`config.mk`:
```
export PLATFORM = ihp-sg13g2
export DESIGN_NAME = input_conditioner
export DESIGN_NICKNAME = d
export VERILOG_FILES = /design/src/rtl/input_conditioner.sv
export SDC_FILE = /design/constraint.sdc
export NUM_CORES = 1
export LEC_CHECK = 0
export ABC_CLOCK_PERIOD_IN_PS = 900
export BUFFER_PORTS_ARGS = -buffer_cell sg13g2_buf_2
export CAP_MARGIN = 15
export CORE_UTILIZATION = 40
export CTS_CLUSTER_SIZE = 6
export DETAILED_ROUTE_END_ITERATION = 6
export PLACE_DENSITY = 0.73
export SLEW_MARGIN = 20
export SYNTH_ARGS = -nofsm -noshare
export SYNTH_HDL_FRONTEND = slang
export SYNTH_SLANG_ARGS = --single-unit
```
`constraint.sdc`:
```
create_clock -name clk -period 0.9 [get_ports clk]
set_input_delay 0 -clock clk [delete_from_list [all_inputs] [get_ports clk]]
set_output_delay 0 -clock clk [all_outputs]
set_load 0.05 [all_outputs]
```
`src/rtl/input_conditioner.sv`:
```
// rtl/input_conditioner.sv - synchronizes, debounces and edge-detects board buttons and switches
module input_conditioner #(
    parameter int DEBOUNCE_CYCLES = 16,
    parameter int SW_WIDTH        = 8
) (
    input  logic                clk,
    input  logic                reset_n,
    input  logic                run_raw,
    input  logic                rab_raw,
    input  logic [SW_WIDTH-1:0] sw_raw,
    output logic                run_level,
    output logic                run_pulse,
    output logic                rab_level,
    output logic                rab_pulse,
    output logic [SW_WIDTH-1:0] sw_sync
);

    localparam int             CW      = $clog2(DEBOUNCE_CYCLES);
    localparam logic [CW-1:0]  CNT_MAX = CW'(DEBOUNCE_CYCLES - 1);

    // Button channel 0 is run, channel 1 is rab.
    logic [1:0]          btn_raw;
    logic [1:0]          btn_s1_q;
    logic [1:0]          btn_s2_q;
    logic [1:0]          stable_q;
    logic [1:0]          stable_d;
    logic [1:0]          pulse_q;
    logic [1:0]          pulse_d;
    logic [1:0][CW-1:0]  cnt_q;
    logic [1:0][CW-1:0]  cnt_d;
    logic [SW_WIDTH-1:0] sw_s1_q;
    logic [SW_WIDTH-1:0] sw_s2_q;

    assign btn_raw = {rab_raw, run_raw};

    // Any cycle where the synchronized input agrees with the accepted level restarts the count.
    always_comb begin
        for (int i = 0; i < 2; i++) begin
            stable_d[i] = stable_q[i];
            cnt_d[i]    = '0;
            pulse_d[i]  = 1'b0;
            if (btn_s2_q[i] != stable_q[i]) begin
                if (cnt_q[i] == CNT_MAX) begin
                    stable_d[i] = btn_s2_q[i];
                    pulse_d[i]  = btn_s2_q[i];
                end else begin
                    cnt_d[i] = cnt_q[i] + 1'b1;
                end
            end
        end
    end

    always_ff @(posedge clk) begin
        if (!reset_n) begin
            btn_s1_q <= '0;
            btn_s2_q <= '0;
            stable_q <= '0;
            pulse_q  <= '0;
            cnt_q    <= '0;
            sw_s1_q  <= '0;
            sw_s2_q  <= '0;
        end else begin
            btn_s1_q <= btn_raw;
            btn_s2_q <= btn_s1_q;
            stable_q <= stable_d;
            pulse_q  <= pulse_d;
            cnt_q    <= cnt_d;
            sw_s1_q  <= sw_raw;
            sw_s2_q  <= sw_s1_q;
        end
    end

    assign run_level = stable_q[0];
    assign rab_level = stable_q[1];
    assign run_pulse = pulse_q[0];
    assign rab_pulse = pulse_q[1];
    assign sw_sync   = sw_s2_q;

endmodule

```
== Word-level counts from Yosys, hierarchy flattened ==
Cells that the tools add are included.

* Output and inout bits: 12
* Bits in registers: 32
* Logic and storage cells: 25
* Bits of input ports: 12

* Reductions and logical operators: 6
* Equality and inequality tests: 4
* Bitwise logic cells: 3
* Add/subtract/negate cells: 2

{| class="wikitable"
|+ Operators with widths
! operator !! number
|-
| $add 4x1->4 const B || 2
|-
| $eq 4x4->1 const B || 2
|-
| $reduce_and 3->1 || 2
|-
| $reduce_or 3->1 || 2
|-
| $reduce_and 2->1 || 2
|-
| $not 1->1 || 3
|-
| $ne 1x1->1 || 2
|}

== Logic depth before layout (Yosys ltp) ==
Gate-level depths: netlist of the first run.

* Word-level depth: 3
* Gate-level depth with buffers: 3
* Gate-level depth less buffers: 3

== Least setup slack after synthesis of the first run ==
No wires, ideal clock.

* Kind: register to register
* Start point: register stable_q[0]
* End point: register cnt_q[1] (netlist bit)
* Path buffers: 0
* Data arrival time: 652 ps
* Clock period less this slack: 774 ps
* Data required time: 778 ps
* Slack: 126 ps
* Library setup time: 122 ps
* Cell stages (with the launch flop): 4
* Cell sequence: dfrbpq_1 > xor2_1 > nand2_1 > nor2_1

* Word-level cells in the longest chain between the ends: 3

{| class="wikitable"
|+ Ends and longest elaborated chain
! what !! line !! source
|-
| start, declared || 25 || <nowiki>logic [1:0] stable_q;</nowiki>
|-
| start signal, assigned || 65 || <nowiki>stable_q <= stable_d;</nowiki>
|-
| $ne 1x1->1 || 42 || <nowiki>if (btn_s2_q[i] != stable_q[i]) begin</nowiki>
|-
| $not 1->1 (no source line) || -- ||
|-
| $reduce_or 3->1 (no source line) || -- ||
|-
| end signal, assigned || 67 || <nowiki>cnt_q <= cnt_d;</nowiki>
|-
| end, declared || 29 || <nowiki>logic [1:0][CW-1:0] cnt_q;</nowiki>
|}

No other way between the ends.
A chain may end at the register's enable or synchronous reset.

== Worst setup path after layout of the first run ==
* Start point: input reset_n
* End point: register sw_s1_q[1]

{| class="wikitable"
|+ RTL lines
! what !! line !! source
|-
| start, declared || 7 || <nowiki>input logic reset_n,</nowiki>
|-
| end signal, assigned || 68 || <nowiki>sw_s1_q <= sw_raw;</nowiki>
|-
| end, declared || 31 || <nowiki>logic [SW_WIDTH-1:0] sw_s1_q;</nowiki>
|}

No word-level cell between the ends.

==> results of run 1 <==
==> cells in the mapped netlist <==
library cell and instances:
xnor2_1 2, o21ai_1 2, xor2_1 6, nand4_1 2, and2_1 20, buf_2 2
tiehi 1, nor2_1 8, nand2_1 6, dfrbpq_1 32, nor3_1 2, nand3_1 4
==> where the power goes <==
part | switching, mW | internal [mW]
Combinational | 0.0653 | 0.0627
Sequential | 0.00811 | 1.97
Clock | 0.289 | 0.364
Total | 0.362 | 2.39
==> metal layers <==
metal | up-vias | global-route usage, %
Metal5 | - | 0
Metal1 | 426 | -
Metal2 | 254 | 11.12
Metal3 | 0 | 6.035
Metal4 | 0 | 0
==> logic make-up after synthesis <==
| group | Yosys count | synth area share [%] |
|---|---|---|
| AO/OA/AOI/OAI | 2 | 0.8696 |
| XOR/XNOR | 8 | 5.565 |
| buffers and inverters | 2 | 0.8696 |
| flip-flops | 32 | 75.13 |
| other | 1 | 0.3478 |
| AND/OR/NAND/NOR | 42 | 17.22 |
==> worst max-delay path, delay by kind of cell <==
| family | cells | cell delay (ps) |
|---|---|---|
| buffers and inverters | 4 | 740 |
| AND/OR/NAND/NOR | 1 | 120 |
==> worst min path at each step <==
stage	from	cells after the start	to	slack, ps
5_1_grt	sw_s1_q[6]$_SDFF_PN0_	1	sw_sync[6]$_SDFF_PN0_	260
4_1_cts	sw_s1_q[6]$_SDFF_PN0_	1	sw_sync[6]$_SDFF_PN0_	260
3_5_place_dp	sw_raw[6]	2	sw_s1_q[6]$_SDFF_PN0_	160
2_1_floorplan	run_raw	1	btn_s1_q[0]$_SDFF_PN0_	90
3_3_place_gp	sw_raw[7]	2	sw_s1_q[7]$_SDFF_PN0_	160
6_report	sw_s1_q[6]$_SDFF_PN0_	1	sw_sync[6]$_SDFF_PN0_	260
==> flip-flops by register name (all words and copies together), names as in the netlist <==
name	count
stable_q	2
sw_s1_q	8
btn_s1_q	2
pulse_q	2
cnt_q	8
btn_s2_q	2
sw_sync	8
==> metrics by stage <==
stage	total power [mW]	instances	instance area [µm²]	hold WS [ps]	util, %
2_1_floorplan	2.053	118	2312	91.28	-
3_3_place_gp	2.087	143	2533	155.7	52.05
3_5_place_dp	2.091	143	2533	156.5	52.05
4_1_cts	2.781	163	2843	261.7	58.43
5_1_grt	2.858	163	2843	264.2	58.43
6_report	2.755	163	2843	261.4	58.43
==> layout by cell type (no fill, tap or decap) <==
cell type	instances
nand2_1	6
nand3_1	4
and2_1	20
nor2_1	8
dlygate4sd3_1	11
nor3_1	2
buf_2	24
xor2_1	6
dfrbpq_1	32
o21ai_1	2
tiehi	32
buf_4	9
xnor2_1	2
buf_1	3
nand4_1	2
==> layout make-up <==
class / instances / area [µm²] / share of cell area, %
tie cells: 32 / 232.2 / 8.168
multi-input cells: 52 / 493.5 / 17.36
clock buffers: 9 / 130.6 / 4.595
repair buffers: 38 / 419.1 / 14.74
flip-flops and latches: 32 / 1568 / 55.14
==> flow_summary.toml, run 1 <==
[clock_tree]
path_clk_slew_ps = 40
cts-resized-gates = 0
insertion_delay_ps = 210
cts_buffer_depth = 2
postCtsSetupBuffers = 0
cts_tree = "built"
htreeDepth = 3
ctsHoldBuffers = 11
cts_made_buffers = 9
cts_sinks = 32
cts_root_buf = "buf_4"

[final_layout]
n_antenna_cell = 0
fin_nets = 177
syn2layout_area_growth_pct = 36.26
drive_gt1_share_pct = 20.25
nFillCells = 266

[synth]
synthesis.area_mm2 = 0.002087
ys_seq_area_share_pct = 75.13
ys_types = 12
yosysWarnings = 1
yosys.area.top_type = "dfrbpq_1"
synthTopCellsByArea = "dfrbpq_1 75%, and2_1 8.7%, xor2_1 4.2%"
syn-instance-count = 87
avgSynthCellArea_um2 = 23.98
ys_seq_elements = 32
synth_top_area_share_pct = 75.13

[timing]
clock_skew_ps = 2.515
finalSetupViolations = 0
clock.fmax_ghz = 1.300
worst_pin_slew_ps = 184.5
slew_headroom_pct = 92.64
period_minus_slack_ps = 769.4
grt_setup_unrepaired = "no"
hold_violations = 0
drv_fanout = 0
fin_ws_ps = 130.6
tns_ps = 0
finalCritPeriodShare_pct = 85.49
slew_viol_final = 0

[route]
dr.pass1.iters = 3
metal4_length_um = 0
drt_first_iter_violations = 23
wl_metal3_mm = 1.133
ant_nets = 0
wl_metal2_mm = 1.738
routedWlPerCell_um = 17.62
vias = 680
postRouteWirelength_mm = 2.872
drcViolationCount = 0
viasPerCell = 4.172
top_layer = "Metal3"

[worst_setup_path]
critPathSlowestCell = "dlygate4sd3_1"
r2r-start = "cnt_q[0]$_SDFF_PP0_"
crit_path_cell_trace = "dlygate4sd3_1 > buf_2 > buf_2 > buf_1 > and2_1"
startpoint = "reset_n"
required_ps = 990
crit_path_end_kind = "register"
cp-endpoint = "sw_s1_q[1]$_SDFF_PN0_"
regToRegEndpoint = "pulse_q[0]$_SDFF_PN0_"
crit_type = "in2reg"
cp_max_fo = 8
crit_top_cell = "buf_2"
r2r_slack_ps = 170
reg2reg_depth = 2
worstPathArrival_ps = 860
critPathMaxStageDelay_ps = 350
start_kind = "input port"

[floorplan]
die_h_um = 107.2
io_pins = 24
die_w_um = 107.2
start_util_pct = 42.88
rows = 18
core_mm2 = 0.004866
die_area_mm2 = 0.01150
tap-cell-count = 0

[power]
leakagePower_nw = 140.9
ir_drop_mv = 7.809
p_per_area_mw_per_mm2 = 969.0

[run]
max-cap-violations = 0

[grt]
grt_pass1_vias = 744
antenna_found_initial = 0
grt_pass1_wl_mm = 4.752
track_usage_pct = 4.131
grt_overflow = 0
grt_max_degree = 9

[min_path]
hp-class = "reg2reg"

[placement]
dpl.hpwl_mm = 2.164
portBuffers = 23
place_ws_ps = 172.5
gp_congestion = 0.5125

[run_status]
outcome = "finished clean"
(Power assumes the default switching activity.)
==> run 2: changes to the inputs <==
CORE_UTILIZATION = 51   (was 40)
PLACE_DENSITY = 0.88   (was 0.73)
==> run 2 against run 1 <==
Compared with the run above: setup slack gained 48 ps; total power shrank 7.2%; die area shrank 15%; cell count shrank 0.61%; final area shrank 2.4%; count of clock-buffer cells in the layout is the same; clock power shrank 29%; critical endpoint is now stable_q[0]$_SDFFE_PN0P_.
==> flow_summary.toml, run 2 (same netlist as run 1, synthesis figures left out) <==
[timing]
finalCritPeriodShare_pct = 80.21
slew_viol_final = 0
grt_setup_unrepaired = "no"
hold_violations = 0
clock.fmax_ghz = 1.385
drv_fanout = 0
tns_ps = 0
fin_ws_ps = 178.1
slew_headroom_pct = 92.17
worst_pin_slew_ps = 196.3
period_minus_slack_ps = 721.9
clock_skew_ps = 4.224
finalSetupViolations = 0
hold-worst-slack_ps = 7.876

[power]
finalPower_mw = 2.557
switching_share_pct = 13.38
leakagePower_nw = 84.84
cell_internal_pwr_mw = 2.215
power_switching_uw = 342.3
clkPwrFrac_pct = 18.2
ir_drop_mv = 6.504
pwr-share-comb_pct = 4.8
p_per_area_mw_per_mm2 = 921.3
p_seq_share_pct = 76.9

[grt]
grt_max_degree = 9
grt_pass1_vias = 756
grt_overflow = 0
antenna_found_initial = 0
track_usage_pct = 4.654
grt_pass1_wl_mm = 4.658

[floorplan]
die_h_um = 98.97
core_mm2 = 0.003832
die_w_um = 98.97
die_area_mm2 = 0.009794
start_util_pct = 54.45
io_pins = 24
tap-cell-count = 0
rows = 16

[clock_tree]
path_clk_slew_ps = 50
cts_buffer_depth = 2
cts_root_buf = "buf_2"
htreeDepth = 3
cts_made_buffers = 9
cts-resized-gates = 0
cts_tree = "built"
insertion_delay_ps = 210
cts_sinks = 32

[worst_setup_path]
crit_path_cell_trace = "nand4_1 > nand3_1 > o21ai_1"
regToRegEndpoint = "stable_q[0]$_SDFFE_PN0P_"
crit_type = "reg2reg"
reg2reg_depth = 3
start_kind = "register"
r2r_slack_ps = 180
r2r-start = "cnt_q[0]$_SDFF_PP0_"
crit_path_end_kind = "register"
required_ps = 1000
critPathMaxStageDelay_ps = 230
cp_max_fo = 5
worstPathArrival_ps = 820
critPathSlowestCell = "dfrbpq_1"

[run_status]
outcome = "finished clean"

[min_path]
min_to = "pulse_q[0]$_SDFF_PN0_"
hold_path_depth = 3
min_from = "reset_n"
hp-class = "in2reg"

[final_layout]
seq_area_mm2 = 0.001568
final_cell_mix = "32 x dfrbpq_1, 32 x tiehi, 32 x buf_2, 20 x and2_1, 10 x dlygate4sd3_1"
finish.utilization_pct = 72.44
fin_nets = 176
syn2layout_area_growth_pct = 33.04
stdcell_area_mm2 = 0.002776
n_antenna_cell = 0
nFillCells = 155
fin_cells = 162
multi_input_area_um2 = 493.5
drive_gt1_share_pct = 19.75

[route]
vias = 677
ant_nets = 0
dr.pass1.iters = 4
viasPerCell = 4.179
postRouteWirelength_mm = 2.737
drt_first_iter_violations = 25
drcViolationCount = 0
routedWlPerCell_um = 16.90

[placement]
gp_congestion = 0.4769
placed_cells = 143
dpl.hpwl_mm = 2.085
placed_area_mm2 = 0.002531
place_ws_ps = 187.8
portBuffers = 23

[run]
max-cap-violations = 0
## run 2: changes by cell type in the layout (fill, tap and decap cells not counted), sizes merged
| cell | change |
|---|---|
| dlygate4sd3 | -1 |
## run 2: power groups by stage
stage	Combinational, mW	Clock (mW)	Sequential (mW)
global placement	0.0929	0	1.99
detailed placement	0.0957	0	1.99
floorplan	0.0390	0	2.01
finish	0.124	0.466	1.97
global route	0.137	0.553	1.96
CTS	0.122	0.486	1.97
## run 2: area by class of cell
type	instances	area share, %
Multi-Input combinational cell	52	17.78
Clock buffer	9	2.941
Sequential cell	32	56.47
Timing Repair Buffer	37	14.44
Tie cell	32	8.366
## run 2: layer usage
layer / track usage (%) / wire, µm
Metal5: 0 / 0
Metal4: 0 / 5
Metal3: 5.979 / 970
Metal2: 13.66 / 1761
## run 2: worst max path at each step
stage | end | start | slack (ps)
final | stable_q[0]$_SDFFE_PN0P_ | cnt_q[0]$_SDFF_PP0_ | 180
after global routing | stable_q[0]$_SDFFE_PN0P_ | cnt_q[0]$_SDFF_PP0_ | 90
after CTS | stable_q[0]$_SDFFE_PN0P_ | cnt_q[0]$_SDFF_PP0_ | 170
after detailed placement | stable_q[0]$_SDFFE_PN0P_ | cnt_q[0]$_SDFF_PP0_ | 190
after global placement | stable_q[0]$_SDFFE_PN0P_ | cnt_q[0]$_SDFF_PP0_ | 230
after floorplan | cnt_q[1]$_SDFF_PP0_ | stable_q[0]$_SDFFE_PN0P_ | 130
## run 2: repair_timing
action                    CTS  global route
hold buffers               10             0
hold endpoints to repair   10             0
setup buffers               0             0
## run 2: worst max-delay path: cells and delay by family, from the launching register on
kind / cells / cell delay, ps
AO/OA/AOI/OAI: 1 / 60
flip-flops: 1 / 230
AND/OR/NAND/NOR: 2 / 320
